## config.mk

```make
export PLATFORM = ihp-sg13g2
export DESIGN_NAME = pcd_ctrl_gen
export DESIGN_NICKNAME = d
export VERILOG_FILES = /design/src/rtl/pcd_ctrl_gen.sv
export SDC_FILE = /design/constraint.sdc
export NUM_CORES = 1
export LEC_CHECK = 0
export ABC_AREA = 1
export ABC_CLOCK_PERIOD_IN_PS = 3400
export BUFFER_PORTS_ARGS = -buffer_cell sg13g2_buf_1
export CAP_MARGIN = 20
export CELL_PAD_IN_SITES_DETAIL_PLACEMENT = 0
export CELL_PAD_IN_SITES_GLOBAL_PLACEMENT = 1
export CORE_MARGIN = 20
export CORE_UTILIZATION = 51
export CTS_BUF_LIST = sg13g2_buf_8
export DETAILED_ROUTE_END_ITERATION = 12
export PLACE_DENSITY_LB_ADDON = 0.1
export SYNTH_ARGS = -nofsm -noshare
export SYNTH_HDL_FRONTEND = slang
export SYNTH_SLANG_ARGS = --single-unit
```

## constraint.sdc

```tcl
create_clock -name CLK -period 3.4 [get_ports CLK]
set_input_delay 0.51 -clock CLK [delete_from_list [all_inputs] [get_ports CLK]]
set_output_delay 0.51 -clock CLK [all_outputs]
set_load 0.02 [all_outputs]
```

## src/rtl/pcd_ctrl_gen.sv

```systemverilog
// PACODAG control-data generator: queues requests and packet statuses
// and emits one 2-word control frame per request.
module pcd_ctrl_gen #(
  parameter  int DATA_WIDTH = 64,
  parameter  int REQ_DEPTH  = 4,
  localparam int RW = $clog2(DATA_WIDTH / 8)
) (
  input  logic                  CLK,
  input  logic                  RESET,
  input  logic                  CTRL_SOP,
  output logic                  CTRL_RDY,
  input  logic                  CTRL_STAT,
  input  logic                  CTRL_STAT_DV,
  output logic [DATA_WIDTH-1:0] CTRL_DATA,
  output logic [RW-1:0]         CTRL_REM,
  output logic                  CTRL_SRC_RDY_N,
  input  logic                  CTRL_DST_RDY_N,
  output logic                  CTRL_SOP_N,
  output logic                  CTRL_EOP_N,
  output logic                  ERR
);
  localparam int AW = $clog2(REQ_DEPTH);
  localparam int CW = AW + 1;

  typedef enum logic [1:0] {IDLE, W0, W1} state_t;
  state_t state, nxt;

  logic [63:0]          req_mem [REQ_DEPTH];
  logic [REQ_DEPTH-1:0] st_mem;
  logic [AW-1:0]        req_wp, req_rp, st_wp, st_rp;
  logic [CW-1:0]        req_cnt, st_cnt;
  logic [31:0]          ts, seq;
  logic                 avail, avail_q, acc, st_push, orphan;
  logic                 pop, cur_stat;

  assign CTRL_RDY = !RESET && (req_cnt != CW'(REQ_DEPTH));
  assign acc      = CTRL_SOP && CTRL_RDY;
  assign avail    = (req_cnt != '0) && (st_cnt != '0);
  // req_cnt - st_cnt counts requests still waiting for their status
  assign st_push  = CTRL_STAT_DV && (req_cnt > st_cnt);
  assign orphan   = CTRL_STAT_DV && !(req_cnt > st_cnt);

  always_comb begin
    nxt = state;
    pop = 1'b0;
    case (state)
      IDLE: begin
        if (avail && avail_q) begin
          nxt = W0;
          pop = 1'b1;
        end
      end
      W0: begin
        if (!CTRL_DST_RDY_N) nxt = W1;
      end
      W1: begin
        if (!CTRL_DST_RDY_N) begin
          if (avail) begin
            nxt = W0;
            pop = 1'b1;
          end else begin
            nxt = IDLE;
          end
        end
      end
      default: nxt = IDLE;
    endcase
  end

  always_ff @(posedge CLK) begin
    if (acc) req_mem[req_wp] <= {ts, seq};
    if (st_push) st_mem[st_wp] <= CTRL_STAT;
  end

  always_ff @(posedge CLK) begin
    if (RESET) begin
      state          <= IDLE;
      req_wp         <= '0;
      req_rp         <= '0;
      st_wp          <= '0;
      st_rp          <= '0;
      req_cnt        <= '0;
      st_cnt         <= '0;
      ts             <= '0;
      seq            <= '0;
      avail_q        <= 1'b0;
      cur_stat       <= 1'b0;
      ERR            <= 1'b0;
      CTRL_DATA      <= '0;
      CTRL_REM       <= '0;
      CTRL_SRC_RDY_N <= 1'b1;
      CTRL_SOP_N     <= 1'b1;
      CTRL_EOP_N     <= 1'b1;
    end else begin
      state   <= nxt;
      ts      <= ts + 32'd1;
      avail_q <= avail;
      if (orphan) ERR <= 1'b1;
      if (acc) begin
        req_wp <= req_wp + AW'(1);
        seq    <= seq + 32'd1;
      end
      if (st_push) st_wp <= st_wp + AW'(1);
      if (pop) begin
        req_rp <= req_rp + AW'(1);
        st_rp  <= st_rp + AW'(1);
      end
      case ({acc, pop})
        2'b10:   req_cnt <= req_cnt + CW'(1);
        2'b01:   req_cnt <= req_cnt - CW'(1);
        default: req_cnt <= req_cnt;
      endcase
      case ({st_push, pop})
        2'b10:   st_cnt <= st_cnt + CW'(1);
        2'b01:   st_cnt <= st_cnt - CW'(1);
        default: st_cnt <= st_cnt;
      endcase
      // status is latched at pop since its slot may be refilled meanwhile
      if (pop) begin
        CTRL_DATA      <= DATA_WIDTH'(req_mem[req_rp]);
        CTRL_REM       <= '1;
        CTRL_SRC_RDY_N <= 1'b0;
        CTRL_SOP_N     <= 1'b0;
        CTRL_EOP_N     <= 1'b1;
        cur_stat       <= st_mem[st_rp];
      end else if (state == W0 && !CTRL_DST_RDY_N) begin
        CTRL_DATA  <= DATA_WIDTH'(cur_stat);
        CTRL_REM   <= RW'(3);
        CTRL_SOP_N <= 1'b1;
        CTRL_EOP_N <= 1'b0;
      end else if (state == W1 && !CTRL_DST_RDY_N) begin
        CTRL_DATA      <= '0;
        CTRL_REM       <= '0;
        CTRL_SRC_RDY_N <= 1'b1;
        CTRL_EOP_N     <= 1'b1;
      end
    end
  end
endmodule

```

## ihp-sg13g2_excerpts/config.mk

```make
# Some lines of ihp-sg13g2/config.mk
# A value set with ?= is a default, which the design's own settings replace.
export DONT_USE_CELLS += \
sg13g2_lgcp_1 \
sg13g2_sighold \
sg13g2_slgcp_1 \
sg13g2_dfrbp_2
export IO_PLACER_V ?= Metal2
export IO_PLACER_H ?= Metal3
export CORE_MARGIN ?= 17.5
export PLACE_DENSITY ?= 0.65
export MIN_ROUTING_LAYER    ?= Metal2
export MAX_ROUTING_LAYER    ?= Metal5
```

## ihp-sg13g2_excerpts/tech.lef

```lef
# Some lines of ihp-sg13g2/lef/sg13g2_tech.lef
LAYER Metal2
  TYPE ROUTING ;
  DIRECTION VERTICAL ;
  PITCH 0.48 ;
  WIDTH 0.20 ;
END Metal2
LAYER Metal3
  TYPE ROUTING ;
  DIRECTION HORIZONTAL ;
  PITCH 0.42 ;
  WIDTH 0.20 ;
END Metal3
LAYER Metal4
  TYPE ROUTING ;
  DIRECTION VERTICAL ;
  PITCH 0.48 ;
  WIDTH 0.20 ;
END Metal4
LAYER Metal5
  TYPE ROUTING ;
  DIRECTION HORIZONTAL ;
  PITCH 0.42 ;
  WIDTH 0.20 ;
END Metal5
# Some lines of ihp-sg13g2/lef/sg13g2_stdcell.lef
SITE CoreSite
  CLASS CORE ;
  SIZE 0.48 BY 3.78 ;
END CoreSite
```

## ihp-sg13g2_excerpts/setRC.tcl

```tcl
# Some lines of ihp-sg13g2/setRC.tcl
# Resistance in kohm and capacitance in pF, per um of wire. Final timing uses extracted values instead.
set_layer_rc -layer Metal2 -resistance 2.53519E-03 -capacitance 1.69121E-04
set_layer_rc -layer Metal3 -resistance 1.54329E-03 -capacitance 1.82832E-04
set_layer_rc -layer Metal4 -resistance 6.31424E-04 -capacitance 1.66454E-04
set_layer_rc -layer Metal5 -resistance 6.84051E-04 -capacitance 8.57431E-05
set_wire_rc -signal -resistance 2.07259E-03 -capacitance 1.73072E-04
set_wire_rc -clock -resistance 2.48603E-03 -capacitance 1.44812E-04
```

## ihp-sg13g2_excerpts/cells.lib

```liberty
/* An excerpt, not the whole library; the values are those that the flow read. It holds, for a
   selection of cell families, the type with the most instances after synthesis of run 1. It also
   covers part of the worst setup path after layout of run 1. Some of that path's arcs have their
   delay table, with only the index points near the path's slews and loads. Where several tables fit
   an arc's edges, the slowest sets its delay; tables that set no delay on this path are left out.
   Everything else is left out. */
/* ihp-sg13g2/lib/sg13g2_stdcell_typ_1p20V_25C.lib */
library (sg13g2_stdcell_typ_1p20V_25C) {
  delay_model : table_lookup;
  capacitive_load_unit (1,pf);
  leakage_power_unit : "1pW";
  time_unit : "1ns";
  voltage_unit : "1V";
  nom_temperature : 25;
  nom_voltage : 1.2;
  operating_conditions (sg13g2_stdcell_typ_1p20V_25C) {
    process : 1;
    temperature : 25;
    voltage : 1.2;
  }
  lu_table_template (TIMING_DELAY_7x7ds1) {
    variable_1 : input_net_transition;
    variable_2 : total_output_net_capacitance;
  }
  cell (sg13g2_a21oi_1) {
    area : 9.072;
    cell_leakage_power : 114.477;
    pin (Y) {
      direction : "output";
      function : "!((A1*A2)+B1)";
      timing () {
        related_pin : "B1";
        timing_sense : negative_unate;
        timing_type : combinational;
        when : "(A1 * !A2)";
        cell_fall (TIMING_DELAY_7x7ds1) {
          index_1 ("0.0186, 0.0966");
          index_2 ("0.001, 0.0234, 0.039");
          values ( \
            "0.0222611, 0.0743531, 0.10908", \
            "0.0440485, 0.120523, 0.158282" \
          );
        }
      }
    }
    pin (A1) {
      direction : "input";
      capacitance : 0.00301392;
      rise_capacitance : 0.00298592;
      fall_capacitance : 0.00304192;
    }
    pin (A2) {
      direction : "input";
      capacitance : 0.00304949;
      rise_capacitance : 0.00309582;
      fall_capacitance : 0.00300316;
    }
    pin (B1) {
      direction : "input";
      capacitance : 0.00287829;
      rise_capacitance : 0.0029488;
      fall_capacitance : 0.00280779;
    }
  }
  cell (sg13g2_dfrbpq_1) {
    area : 48.9888;
    cell_leakage_power : 510.516;
    pin (Q) {
      direction : "output";
      function : "IQ";
      timing () {
        related_pin : "CLK";
        timing_sense : non_unate;
        timing_type : rising_edge;
        cell_rise (TIMING_DELAY_7x7ds1) {
          index_1 ("0.0186, 0.0966");
          index_2 ("0.001, 0.0234, 0.039");
          values ( \
            "0.156312, 0.221556, 0.264872", \
            "0.193883, 0.259702, 0.303134" \
          );
        }
      }
    }
    pin (CLK) {
      direction : "input";
      capacitance : 0.00276968;
      rise_capacitance : 0.00296935;
      fall_capacitance : 0.00253673;
    }
    pin (D) {
      direction : "input";
      capacitance : 0.00141962;
      rise_capacitance : 0.00140953;
      fall_capacitance : 0.00142972;
    }
    pin (RESET_B) {
      direction : "input";
      capacitance : 0.00508666;
      rise_capacitance : 0.00509659;
      fall_capacitance : 0.00507838;
    }
    ff (IQ,IQN) {
      clear : "RESET_B'";
      clocked_on : "CLK";
      next_state : "D";
    }
  }
  cell (sg13g2_inv_1) {
    area : 5.4432;
    cell_leakage_power : 63.0032;
    pin (Y) {
      direction : "output";
      function : "!(A)";
    }
    pin (A) {
      direction : "input";
      capacitance : 0.00286745;
      rise_capacitance : 0.0029192;
      fall_capacitance : 0.00281571;
    }
  }
  cell (sg13g2_nand2_1) {
    area : 7.2576;
    cell_leakage_power : 81.2456;
    pin (Y) {
      direction : "output";
      function : "!(A*B)";
    }
    pin (A) {
      direction : "input";
      capacitance : 0.00288593;
      rise_capacitance : 0.00292764;
      fall_capacitance : 0.00284422;
    }
    pin (B) {
      direction : "input";
      capacitance : 0.00297812;
      rise_capacitance : 0.00309603;
      fall_capacitance : 0.0028602;
    }
  }
  cell (sg13g2_nand3_1) {
    area : 9.072;
    pin (Y) {
      direction : "output";
      function : "!(A*B*C)";
      timing () {
        related_pin : "A";
        timing_sense : negative_unate;
        timing_type : combinational;
        cell_fall (TIMING_DELAY_7x7ds1) {
          index_1 ("0.0186, 0.0966, 0.174");
          index_2 ("0.001, 0.0234, 0.039");
          values ( \
            "0.0439296, 0.180243, 0.273306", \
            "0.0694206, 0.217081, 0.310674", \
            "0.0856332, 0.252329, 0.347774" \
          );
        }
      }
    }
    pin (A) {
      direction : "input";
      capacitance : 0.00287977;
      rise_capacitance : 0.00291574;
      fall_capacitance : 0.0028438;
    }
    pin (B) {
      direction : "input";
      capacitance : 0.00300949;
      rise_capacitance : 0.00311491;
      fall_capacitance : 0.00290407;
    }
    pin (C) {
      direction : "input";
      capacitance : 0.00297917;
      rise_capacitance : 0.00310025;
      fall_capacitance : 0.00285809;
    }
  }
  cell (sg13g2_nand4_1) {
    area : 10.8864;
    pin (Y) {
      direction : "output";
      function : "!(A*B*C*D)";
      timing () {
        related_pin : "A";
        timing_sense : negative_unate;
        timing_type : combinational;
        cell_fall (TIMING_DELAY_7x7ds1) {
          index_1 ("0.0966, 0.174, 0.3294");
          index_2 ("0.001, 0.0234");
          values ( \
            "0.0832838, 0.269501", \
            "0.101703, 0.302745", \
            "0.128065, 0.362824" \
          );
        }
      }
    }
    pin (A) {
      direction : "input";
      capacitance : 0.00287103;
      rise_capacitance : 0.00290247;
      fall_capacitance : 0.00283958;
    }
    pin (B) {
      direction : "input";
      capacitance : 0.00301034;
      rise_capacitance : 0.00310698;
      fall_capacitance : 0.00291369;
    }
    pin (C) {
      direction : "input";
      capacitance : 0.00302907;
      rise_capacitance : 0.00313842;
      fall_capacitance : 0.00291972;
    }
    pin (D) {
      direction : "input";
      capacitance : 0.00299934;
      rise_capacitance : 0.00312127;
      fall_capacitance : 0.00287742;
    }
  }
  cell (sg13g2_nor3_2) {
    area : 16.3296;
    pin (Y) {
      direction : "output";
      function : "!(A+B+C)";
      timing () {
        related_pin : "C";
        timing_sense : negative_unate;
        timing_type : combinational;
        cell_rise (TIMING_DELAY_7x7ds1) {
          index_1 ("0.0966, 0.174, 0.3294");
          index_2 ("0.001, 0.0468");
          values ( \
            "0.0695274, 0.282839", \
            "0.0837911, 0.313448", \
            "0.103388, 0.372808" \
          );
        }
      }
    }
    pin (A) {
      direction : "input";
      capacitance : 0.00575969;
      rise_capacitance : 0.00569391;
      fall_capacitance : 0.00582547;
    }
    pin (B) {
      direction : "input";
      capacitance : 0.0057518;
      rise_capacitance : 0.00575015;
      fall_capacitance : 0.00575344;
    }
    pin (C) {
      direction : "input";
      capacitance : 0.00557185;
      rise_capacitance : 0.00574315;
      fall_capacitance : 0.00540054;
    }
  }
  cell (sg13g2_o21ai_1) {
    area : 9.072;
    cell_leakage_power : 126.64;
    pin (Y) {
      direction : "output";
      function : "!((A1+A2)*B1)";
      timing () {
        related_pin : "A2";
        timing_sense : negative_unate;
        timing_type : combinational;
        cell_rise (TIMING_DELAY_7x7ds1) {
          index_1 ("0.0186, 0.0966");
          index_2 ("0.001, 0.0234");
          values ( \
            "0.0584838, 0.216364", \
            "0.0878974, 0.251992" \
          );
        }
      }
    }
    pin (A1) {
      direction : "input";
      capacitance : 0.00337155;
      rise_capacitance : 0.00346418;
      fall_capacitance : 0.00327892;
    }
    pin (A2) {
      direction : "input";
      capacitance : 0.0033406;
      rise_capacitance : 0.00352754;
      fall_capacitance : 0.00315366;
    }
    pin (B1) {
      direction : "input";
      capacitance : 0.00320963;
      rise_capacitance : 0.00329962;
      fall_capacitance : 0.00311964;
    }
  }
}
```

### Word-level counts from Yosys, hierarchy flattened

Memories as Yosys holds them, arrays and structs flattened. A register that Yosys moved wholly into a read port is not among the register bits.
Index checks and enable logic that the tools add are counted.

* bits in registers: 157
* latch bits: 0
* RAM bits: 256
* bits in read-only memories: 0
* memories kept: 1

* $add $sub $neg: 10
* $mul: 0
* divide/modulo/power cells: 0
* magnitude comparators: 4
* equality and inequality tests: 11
* shift-type cells: 0
* multiplexer cells: 32
* bitwise operators: 0
* reduce and logical (&&, ||, !) cells: 24

Memory list
* req_mem: depth 4, bits a word 64, read ports 1, clocked after memory_dff 1, write ports 1, RTL line 28 `logic [63:0] req_mem [REQ_DEPTH];`

Operators by type and width (number)
* 2-to-1 mux 64 bit: 3
* adder 32 x 1 -> 32 bit, second input constant: 2
* 2-to-1 mux 1 bit: 14
* one-hot mux 3 bit (2 select lines): 2
* 2-to-1 mux 2 bit: 5
* nonzero test 2 bit: 5
* logical AND 1 bit: 9
* 2-to-1 mux 3 bit: 3
* nonzero test 3 bit: 3
* adder 2 x 1 -> 2 bit, second input constant: 4
* != test 2 bit, second input constant: 4
* adder 3 x 1 -> 3 bit, second input constant: 2
* == test 2 x 1 -> 1 bit, second input constant: 3
* == test 2 bit, second input constant: 3
* < comparator 2 x 3 -> 1 bit, second input constant: 2
* one-hot mux 2 bit (3 select lines): 1
* subtractor 3 x 1 -> 3 bit, second input constant: 2
* bitwise mux 4 bit: 1
* greater-than comparator 3 bit: 1
* zero test 1 bit: 3
* != test 3 bit, second input constant: 1
* AND reduction 3 bit: 1
* binary-select mux 1 bit (select 2 bit): 1
* demux 1 bit (select 2 bit): 1
* 5 further kinds: 5

### Depth between registers and ports, before layout

Gate-level depths: netlist of run 1.

* depth in word-level cells: 7
* mapped depth: 21
* gate-level depth less buffers: 20

### Worst setup path after synthesis of run 1

No wires, ideal clock.

* kind: in2reg
* start point: in RESET
* end point: reg seq[24]
* data arrival time: 2324 ps
* data required time: 3279 ps
* path slack: 955 ps
* stages on the path: 21
* cells stage by stage: buf_4 > a21oi_2 > and2_1 > buf_8 > nand2_1 > nor2_2 > nand2_1 > nor3_2 > nand2_2 > nor2_2 > nand2_1 > nor2_2 > nand2_1 > nor2_2 > nand2_1 > nor3_2 > nand2_2 > nor4_2 > and2_1 > nor2_1 > nor2_1

* word-level cells in the longest chain between the ends: 3

Ends and longest elaborated chain
* from (decl): RTL line 9 `input logic RESET,`
* zero test 1 bit: RTL line 36 `assign CTRL_RDY = !RESET && (req_cnt != CW'(REQ_DEPTH));`
* logical AND 1 bit: RTL line 36
* via CTRL_RDY: RTL line 11 `output logic CTRL_RDY,`
* logical AND 1 bit: RTL line 37 `assign acc = CTRL_SOP && CTRL_RDY;`
* to (signal assigned): RTL line 101 `seq <= seq + 32'd1;`
* to (decl): RTL line 32 `logic [31:0] ts, seq;`

The timed path passes the listed nets, and every way through them passes these cells.
A chain may end at the register's enable or synchronous reset.

### Final worst setup path of run 1

* start point: reg ts[0]
* end point: reg ts[27]

* word-level cells in the longest chain between the ends: 1

Ends and longest elaborated chain
* from (decl): RTL line 32
* from (signal assigned): RTL line 96 `ts <= ts + 32'd1;`
* adder 32 x 1 -> 32 bit: RTL line 96

Every way passes these cells.

### The excerpt's cells in the synthesized netlist of run 1

Cells by type
* dfrbpq_1: number 414, area of all instances 20281.4 sq um
* nand2_1: number 362, area of all instances 2627.3 sq um
* o21ai_1: number 343, area of all instances 3111.7 sq um
* inv_1: number 174, area of all instances 947.1 sq um
* a21oi_1: number 158, area of all instances 1433.4 sq um
* nand3_1: number 75, area of all instances 680.4 sq um
* nand4_1: number 9, area of all instances 98.0 sq um
* nor3_2: number 7, area of all instances 114.3 sq um
* other types (21): number 521, area of all instances 4650.1 sq um
* total: number 2063, area of all instances 33943.6 sq um

### Slew, load and delay along the final worst setup path of run 1

Loads are pin plus wire capacitance. Wire resistance can move a delay away from a plain table lookup.

* kind: reg2reg
* launch clock arrival: 0.3132 ns

Arcs
* dfrbpq_1: arc CLK->Q, edge in and out rise->rise, input wire delay 0.0000 ns, input slew 0.0300 ns, fanout 5, output load 0.0212 pF, cell delay 0.2206 ns, output arrival 0.5338 ns
* nand3_1: arc A->Y, edge in and out rise->fall, input wire delay 0.0002 ns, input slew 0.0932 ns, fanout 3, output load 0.0167 pF, cell delay 0.1712 ns, output arrival 0.7052 ns
* nor3_2: arc C->Y, edge in and out fall->rise, input wire delay 0.0002 ns, input slew 0.1619 ns, fanout 4, output load 0.0170 pF, cell delay 0.1608 ns, output arrival 0.8663 ns
* nand4_1: arc A->Y, edge in and out rise->fall, input wire delay 0.0003 ns, input slew 0.1522 ns, fanout 3, output load 0.0143 pF, cell delay 0.2131 ns, output arrival 1.0796 ns
* nor3_2: arc C->Y, edge in and out fall->rise, input wire delay 0.0002 ns, input slew 0.1970 ns, fanout 4, output load 0.0242 pF, cell delay 0.2059 ns, output arrival 1.2856 ns
* nand4_1: arc A->Y, edge in and out rise->fall, input wire delay 0.0007 ns, input slew 0.1985 ns, fanout 3, output load 0.0153 pF, cell delay 0.2373 ns, output arrival 1.5236 ns
* nor3_2: arc C->Y, edge in and out fall->rise, input wire delay 0.0002 ns, input slew 0.2146 ns, fanout 4, output load 0.0245 pF, cell delay 0.2118 ns, output arrival 1.7356 ns
* nand2_2: arc A->Y, edge in and out rise->fall, input wire delay 0.0004 ns, input slew 0.2026 ns, fanout 2, output load 0.0097 pF, cell delay 0.0925 ns, output arrival 1.8285 ns
* nor2_2: arc B->Y, edge in and out fall->rise, input wire delay 0.0001 ns, input slew 0.0680 ns, fanout 3, output load 0.0157 pF, cell delay 0.0944 ns, output arrival 1.9230 ns
* nand2_2: arc A->Y, edge in and out rise->fall, input wire delay 0.0002 ns, input slew 0.0863 ns, fanout 2, output load 0.0102 pF, cell delay 0.0696 ns, output arrival 1.9928 ns
* nor2_2: arc B->Y, edge in and out fall->rise, input wire delay 0.0001 ns, input slew 0.0518 ns, fanout 4, output load 0.0207 pF, cell delay 0.1048 ns, output arrival 2.0977 ns
* nand4_1: arc A->Y, edge in and out rise->fall, input wire delay 0.0004 ns, input slew 0.1039 ns, fanout 4, output load 0.0178 pF, cell delay 0.2254 ns, output arrival 2.3234 ns
* nor3_2: arc C->Y, edge in and out fall->rise, input wire delay 0.0001 ns, input slew 0.2256 ns, fanout 3, output load 0.0148 pF, cell delay 0.1635 ns, output arrival 2.4871 ns
* nand2_2: arc A->Y, edge in and out rise->fall, input wire delay 0.0001 ns, input slew 0.1486 ns, fanout 3, output load 0.0104 pF, cell delay 0.0848 ns, output arrival 2.5720 ns
* o21ai_1: arc A2->Y, edge in and out fall->rise, input wire delay 0.0001 ns, input slew 0.0620 ns, fanout 1, output load 0.0035 pF, cell delay 0.0929 ns, output arrival 2.6650 ns
* a21oi_1: arc B1->Y, edge in and out rise->fall, input wire delay 0.0000 ns, input slew 0.0759 ns, fanout 1, output load 0.0023 pF, cell delay 0.0424 ns, output arrival 2.7074 ns

* data arrival time: 2.7074 ns
* data required time: 3.5957 ns
* path slack: 0.8883 ns

==> impl_summary.md, run 1 <==
Final layout
The number of nets in the finished design is 2685. In the final layout, the share of cells above drive strength 1 is around 3.4%. The area of all placed cells without fillers is around 40000 um^2. The count of antenna diodes in the layout is 0.

The layout filler cell count is 3479. Relative to the synthesized area, the layout overhead comes to 16.3%.

CTS
The insertion delay of the later-clocked pin in the worst-skew pair is about 0.32 ns. After clock tree synthesis, the clock-pin slew on the worst setup and hold paths is 0.03 ns. Buffers inserted to repair hold after CTS numbered 0.

Once the clock tree was built, the setup fixing pass inserted 0 buffers. The number of sinks on the clock net is 414. TritonCTS built the clock tree.

Once the clock tree was built, the resizer swapped 0 gates to a different size. The longest clock path from root to sink contains 3 buffers. The clock root buffer is buf_8. The H-tree was split into 3 levels. The total CTS buffers is 61.

Pwr
The sequential power share is 70.3%. The analysis attributes to net switching a power of 1.39 mW. For this design the static power due to leakage is between 1500 and 2000 nW. Power spread over the standard cell area amounts to approximately 240 nW/um^2. The worst ir drop on vdd is approximately 0.0085 V. The fraction of power spent switching nets is 14.5%. The logic gate share of total power is 2.4%. The internal power of the cells totals between 8 and 9 mW. The clock network accounts for between 20 and 30% of the total power.

Routing
For this block, the initial DRC count from the detailed router was 577. The routed wirelength normalized by instance count is around 22 um. The final layout contains routed wiring with a total length of 58500 um.

The total number of vias is 14505. The number of search-and-repair iterations in the first detailed-routing pass is 4. The post-route DRC violation count is 0. Dividing the detail-routed via count by the number of cells gives 5.41. The count of antenna-violating nets left after detailed routing is 0.

Die
The number of placed I/O pins is 78. The area of the core is 65300 um^2. The number of tapcells is 0. The floorplan step defined a die boundary enclosing 88800 um^2.

The die height is 298 um. The number of cell rows is 67. The floorplan step set the die width to 298 um. The initial utilization of the core area, before any placement, comes to 52.0%.

Setup path
In this run the worst path has a maximum fanout of 5. The worst setup path is launched from a register. The critical path arrival is 2.71 ns. The data required time of the critical path is 3.60 ns. STA classifies the critical path endpoint as a register. The critical path in this run is classified as reg2reg.

Synth
The sequential area share after synthesis is roughly 60%. After synthesis, the mean cell area works out to 16.5 um^2. The number of standard cells after synthesis is 2063.

The count of synthesis-stage warnings from yosys is 1. In this run, synthesis produced a sequential element count of 414. The number of distinct standard cells referenced by the synthesized netlist is 29. The mapped netlist covers around 34000 um^2.

STA
The transition time of the tightest slew-check pin is roughly 0.54 ns. The max-fanout violation count came to 0. The aggregate negative setup slack is 0 ns.

Across all setup checks in the final design, the least slack found is 0.888 ns. The clock tree skew after final layout is 0.00889 ns. The count of final max-slew check failures was 0. The shortest clock period the worst path allows after layout is 2.51 ns. Setup repair after global routing left no endpoint under its margin. Of the available clock period, the critical path in the final layout requires 73.9%. Timing would allow up to 398 MHz. Setup violations remaining at the end of the flow were counted as 0. The relative slew slack is ~80%. The final number of hold-violating endpoints was 0.

Min path
The class of the worst hold path is reg2reg.

Global routing
For this run, the total global-route usage over all layers was measured as 8.52%. The total overflow left after global routing is 0. Entering global routing, the biggest net connects 9 pins. The via count of the first global-routing pass is 14905.

The initial antenna violation count was 0. The first global-routing pass estimated ~93000 um of wire.

Outcome
The flow ran to the end, and the final reports show no timing, DRC or antenna violations.

Placed design
The worst slack at placement is about 0.69 ns. Summing all placed instances gives a cell area of 37900 um^2. The congestion estimate from routability-driven global placement came to 0.470. During placement, the flow inserted port buffers numbering 77. The half-perimeter wire length of the detailed placement result is 43800 um.

Flow run
Max-cap violations in this run came to 0.
-- cell type report --
class / instances / area [um^2] / area share, %
clock buffers: 65 / 1530 / 3.88
flip-flops and latches: 414 / 20300 / 51.4
multi-input cells: 1336 / 11700 / 29.6
tie cells: 414 / 3000 / 7.61
inverters: 176 / 962 / 2.44
repair buffers: 276 / 2010 / 5.09
clock inverters: 1 / 7.26 / 0.0184
-- synthesized netlist by cell type (all sizes together) --
| library cell | n | share of area (%) |
|---|---|---|
| a21o | 64 | 2.4 |
| a21oi | 159 | 4.3 |
| a221oi | 1 | 0.043 |
| a22oi | 6 | 0.19 |
| and2 | 2 | 0.053 |
| and3 | 2 | 0.075 |
| buf | 136 | 3.0 |
| dfrbpq | 414 | 60 |
| inv | 176 | 2.8 |
| nand2 | 367 | 7.9 |
| nand2b | 128 | 3.4 |
| nand3 | 75 | 2.0 |
| nand4 | 9 | 0.29 |
| nor2 | 97 | 2.1 |
| nor2b | 6 | 0.16 |
| nor3 | 69 | 2.0 |
| nor4 | 6 | 0.22 |
| o21ai | 343 | 9.2 |
| tiehi | 1 | 0.021 |
| xnor2 | 1 | 0.043 |
| xor2 | 1 | 0.043 |
-- state kept, by name, indices dropped and copies added, names as in the netlist, 3 cells and up, named ones only --
signal / flops
st_cnt: 3
CTRL_DATA: 64
seq: 32
req_cnt: 3
req_mem: 256
st_mem: 4
ts: 32
-- layer usage --
layer	wire [um]	vias up	global-route usage (%)	share of wire, %
Metal2	31200	6425	20.5	53
Metal3	26500	138	14.2	45
Metal5	1	-	0	0.0017
Metal4	699	2	0.0578	1.2
Metal1	-	7940	-	-
-- power groups by stage --
| stage | sequential, mW | combinational, mW | clock, mW |
|---|---|---|---|
| global route | 6.71 | 0.271 | 2.81 |
| finish | 6.71 | 0.233 | 2.60 |
| detailed placement | 6.78 | 0.225 | 0 |
| floorplan | 6.77 | 0.174 | 0 |
| global placement | 6.77 | 0.222 | 0 |
| CTS | 6.71 | 0.227 | 2.64 |
-- cell usage in the layout (no fill, tap or decap), types with 62 or more instances in the layout --
| master | netlist | routed |
|---|---|---|
| dfrbpq_1 | 414 | 414 |
| tiehi | 1 | 414 |
| nand2_1 | 362 | 362 |
| o21ai_1 | 343 | 343 |
| buf_1 | 134 | 275 |
| inv_1 | 174 | 174 |
| a21oi_1 | 158 | 158 |
| nand2b_1 | 128 | 128 |
| nor2_1 | 90 | 90 |
| nand3_1 | 75 | 75 |
| buf_8 | 1 | 65 |
| a21o_1 | 64 | 64 |
| nor3_1 | 62 | 62 |
-- through the flow --
stage | util, % | cells | hold WS [ns] | power (mW)
CTS | 60.5 | 2682 | 0.289 | 9.57
global route | 60.5 | 2682 | 0.302 | 9.79
finish | 60.5 | 2682 | 0.288 | 9.54
global placement | 58.1 | 2616 | 0.274 | 7.00
detailed placement | 58.1 | 2616 | 0.279 | 7.00
floorplan | - | 2476 | 0.266 | 6.94
-- cells by family (layout without fill, tap and decap cells) --
logic type             Yosys count  in the layout  share of synthesized area, %
AND/OR/NAND/NOR                761            761                          18.3
AO/OA/AOI/OAI                  573            573                          16.1
flip-flops                     414            414                          59.8
buffers and inverters          312            518                          5.81
XOR/XNOR                         2              2                        0.0855
other                            1            414                        0.0214
-- critical path, cell delays in order (launching register included) --
cell and delay (ns):
dfrbpq_1 0.22, nand3_1 0.17, nor3_2 0.16, nand4_1 0.21, nor3_2 0.21, nand4_1 0.24
nor3_2 0.21, nand2_2 0.09, nor2_2 0.09, nand2_2 0.07, nor2_2 0.10, nand4_1 0.23
nor3_2 0.16, nand2_2 0.08, o21ai_1 0.09, a21oi_1 0.04
-- path summary, 6_finish.rpt --
path | start | end | slack, ns | cells past startpoint
worst min register to register | req_mem[0][54]$_DFFE_PP_ | req_mem[0][54]$_DFFE_PP_ | 0.29 | 2
worst min-delay path | req_mem[0][54]$_DFFE_PP_ | req_mem[0][54]$_DFFE_PP_ | 0.29 | 2
worst max-delay path | ts[0]$_SDFF_PP0_ | ts[27]$_SDFF_PP0_ | 0.89 | 15
worst max register to register | ts[0]$_SDFF_PP0_ | ts[27]$_SDFF_PP0_ | 0.89 | 15
Power figures use the tool's default switching activity.
==> run 2, diff against run 1 <==
- ABC_AREA: 1 -> 0
- ABC_CLOCK_PERIOD_IN_PS: 3400 -> 2600
- clock period: 3.4 -> 2.6 ns (I/O delays scaled with it)
==> impl_summary.md, run 2 <==
CTS
Counting along the longest clock path gives a buffer depth of 3. The count of cells resized by post-cts repair is 0. The quantity of hold-fixing buffers added after cts is 0.

The clock-pin slew of the registers on the worst-case setup and hold paths is approximately 0.030 ns. The number of setup buffers added after CTS is 0. The number of sinks on the clock net is 414. The clock tree from TritonCTS is done. In this run the number of H-tree levels came out at 3.

The total CTS buffers is 61. The clock root buffer is buf_8. The clock reaches the later pin of the worst-skew pair after 0.31 ns.

Global routing
The initial antenna violation count is 2. The total global-route track usage is between 7 and 8%. The largest net degree at the start of global routing is 9.

The sum of overflow across all layers after global routing is 0. The via count of the first global-routing pass was about 12000. The first-pass GRT wire length is 85600 um.

STA
The count of final max-slew check failures was 0. The fmax is 488 MHz. Counting I/O delays and the setup requirement, the final critical path takes 2.05 ns. Setup repair after global routing left no endpoint under its margin.

The transition time of the tightest slew-check pin is 0.544 ns. In the post-route analysis, the smallest setup slack over all paths is 0.552 ns. The max-fanout violation count came to 0.

Summed over all failing endpoints, the final setup total negative slack is 0 ns. The final number of hold-violating endpoints is 0. Setup violations remaining at the end of the flow were counted as 0. The part of the cycle the worst path needs is 78.8%. The relative slew slack is 78.3%. Across the routed clock network, the largest skew measured is roughly 0.0072 ns.

Routing
In this run, the number of DRC markers left after iteration 0 of detailed routing was 470. After detailed routing, the number of remaining DRC violations is 0. The count of antenna-violating nets left after detailed routing is 0. The pre-antenna-repair detailed-routing pass consisted of 4 iterations. The total routed wirelength is around 55000 um. The total number of vias is 11499. The routed wirelength normalized by instance count is 26.8 um.

In the routed layout, each cell is associated on average with a via count of between 5 and 6.

Die
78 I/O pins were placed. The full die area is 90600 um^2. The initial standard-cell utilization of the core is 51.9%. The area of the core is between 60000 and 70000 um^2. Tap insertion was completed with 0 tapcells. From bottom edge to top edge, the die measures 301 um. The initialized floorplan defines 68 standard-cell rows. Measured along the x axis, the die boundary spans about 300 um.

Placed design
Routability-driven placement finished with a final weighted congestion of 0.477. The worst slack at placement is 0.486 ns. Port buffering added 77 buffers. The half-perimeter wire length of the detailed placement result is 41000 um.

Synth
The count of synthesis-stage warnings from yosys is 1. The dominant synthesized flop cell is dfrbpq_1. After synthesis, the largest area contributor takes up about three fifths of total cell area. In the post-synthesis netlist, the biggest area contributors are dfrbpq_1, mux2_1, mux4_1. For this run, the register share of the synthesized area comes to 58.3%. The biggest area consumer among synthesized cells is dfrbpq_1. Counting instances in the post-synthesis netlist gives the leading cell types as dfrbpq_1, mux2_1, nand2_1.

Yosys instantiated no cell more often than dfrbpq_1. Synthesis instantiated 36 different standard cells from the library. The number of standard cells after synthesis is 1496.

The flip-flop and latch count after synthesis is 414. After synthesis the cells add up to 34800 um^2. In this run the mean area of a mapped cell was around 23 um^2.

Setup path
The critical path in this run is classified as reg2reg. In this design, the critical path's most frequently occurring cell is buf_1. The critical path contains buffers and inverters numbering 2 combined. The largest incremental delay on the critical path is 0.56 ns. In this run the worst path has a maximum fanout of 8. STA puts the critical path data required time at 2.79 ns. The cell at the slowest stage of the critical path is nand2_1.

Data on the critical path arrives at its endpoint at ~2.2 ns. The worst setup path is launched from a register. The signal on the critical path passes through nor3_1 > nor4_2 > nand2_1 > buf_1 > buf_1 > nand3_1 > a21oi_1.

In this design, the largest share of critical-path delay is due to simple AND/OR/NAND/NOR gates. The worst setup path is captured at a register.

Pwr
For this design the ratio of total power to cell area is between 300 and 400 nW/um^2. The clock network burns 26.8% of the power. The sequential power share is 70.1%.

In this run switching power makes up 14.3% of total power. The total internal power is 10.8 mW. The net switching component of the power is around 1.8 mW. Across the VDD grid, the largest voltage drop is 0.00447 V. Of the total power, combinational logic draws 3.1%. For this design the static power due to leakage is 1930 nW.

Min path
The worst hold path belongs to the class reg2reg.

Final layout
In the layout the commonest cells are dfrbpq_1, tiehi, mux2_1, buf_1, nand2_1. In the final layout, the registers with the most flip-flops are req_mem: 256 flops, CTRL_DATA: 64 flops. The register with the most flip-flops in the final layout is req_mem. The layout cell share with drive strength beyond 1 is 4.81%. The register with the most flip-flops in the layout has 256 of them.

The number of nets in the finished design is 2039. The repair_antennas step left the layout with diodes totalling 0. Compared with the post-synthesis result, the final layout area differs by 12.8%.

Flow run
The tool flagged a number of max-cap violations equal to 0.

Outcome
The flow ran to the end, and the final reports show no timing, DRC or antenna violations.
[run 2: worst reg2reg max path, delay by kind of cell, from the launching register on]
family                 cells  stage delay (ns)
AO/OA/AOI/OAI              1             0.07
buffers and inverters      2             0.52
flip-flops                 1             0.26
AND/OR/NAND/NOR            4             1.09
[run 2: layer usage]
layer | share of wire, % | wire (um) | vias to the layer above | track usage, %
Metal1 | - | - | 6329 | -
Metal4 | 0.83 | 451 | 2 | 0
Metal5 | 0.026 | 14 | - | 0
Metal3 | 43 | 23700 | 67 | 12.7
Metal2 | 56 | 30400 | 5101 | 19.6
[run 2: cells by family (layout without fill, tap and decap cells)]
family,count (synthesis),in the layout,synth area share [%]
buffers and inverters,195,322,5.64
XOR/XNOR,49,49,2.05
AND/OR/NAND/NOR,366,366,9.55
flip-flops,414,414,58.3
other,1,414,0.0209
AO/OA/AOI/OAI,156,156,4.22
multiplexers,315,315,20.2
[run 2: layout make-up]
type / instances / area (um^2)
Clock buffer: 65 / 1530
Clock inverter: 1 / 7.26
Fill cell: 3392 / 27800
Inverter: 24 / 131
Multi-Input combinational cell: 886 / 12500
Sequential cell: 414 / 20300
Tie cell: 414 / 3000
Timing Repair Buffer: 232 / 1750
[run 2: path summary, 6_finish.rpt]
check,start,to,slack (ns),depth (start not counted)
max,req_cnt[2]$_SDFFE_PP0P_,CTRL_DATA[63]$_SDFFE_PP0P_,0.55,7
min,req_mem[3][16]$_DFFE_PP_,req_mem[3][16]$_DFFE_PP_,0.29,2
max reg2reg,req_cnt[2]$_SDFFE_PP0P_,CTRL_DATA[63]$_SDFFE_PP0P_,0.55,7
min reg2reg,req_mem[3][16]$_DFFE_PP_,req_mem[3][16]$_DFFE_PP_,0.29,2
[run 2: per-stage QoR]
stage          power (mW)  cells  hold slack (ns)  utilization, %  instance area, um^2
6_report             12.6   2036            0.286            58.5                39200
4_1_cts              12.7   2036            0.289            58.5                39200
3_5_place_dp         9.32   1970            0.279            56.2                37700
5_1_grt              13.0   2036            0.288            58.5                39200
2_1_floorplan        9.26   1909            0.262               -                37800
3_3_place_gp         9.32   1970            0.272            56.2                37700
[run 2: power groups by stage]
stage	Sequential (mW)	Clock (mW)	Combinational [mW]
2_1_floorplan	8.91	0	0.348
3_3_place_gp	8.94	0	0.378
3_5_place_dp	8.94	0	0.382
4_1_cts	8.85	3.45	0.384
5_1_grt	8.86	3.68	0.434
6_report	8.85	3.38	0.389
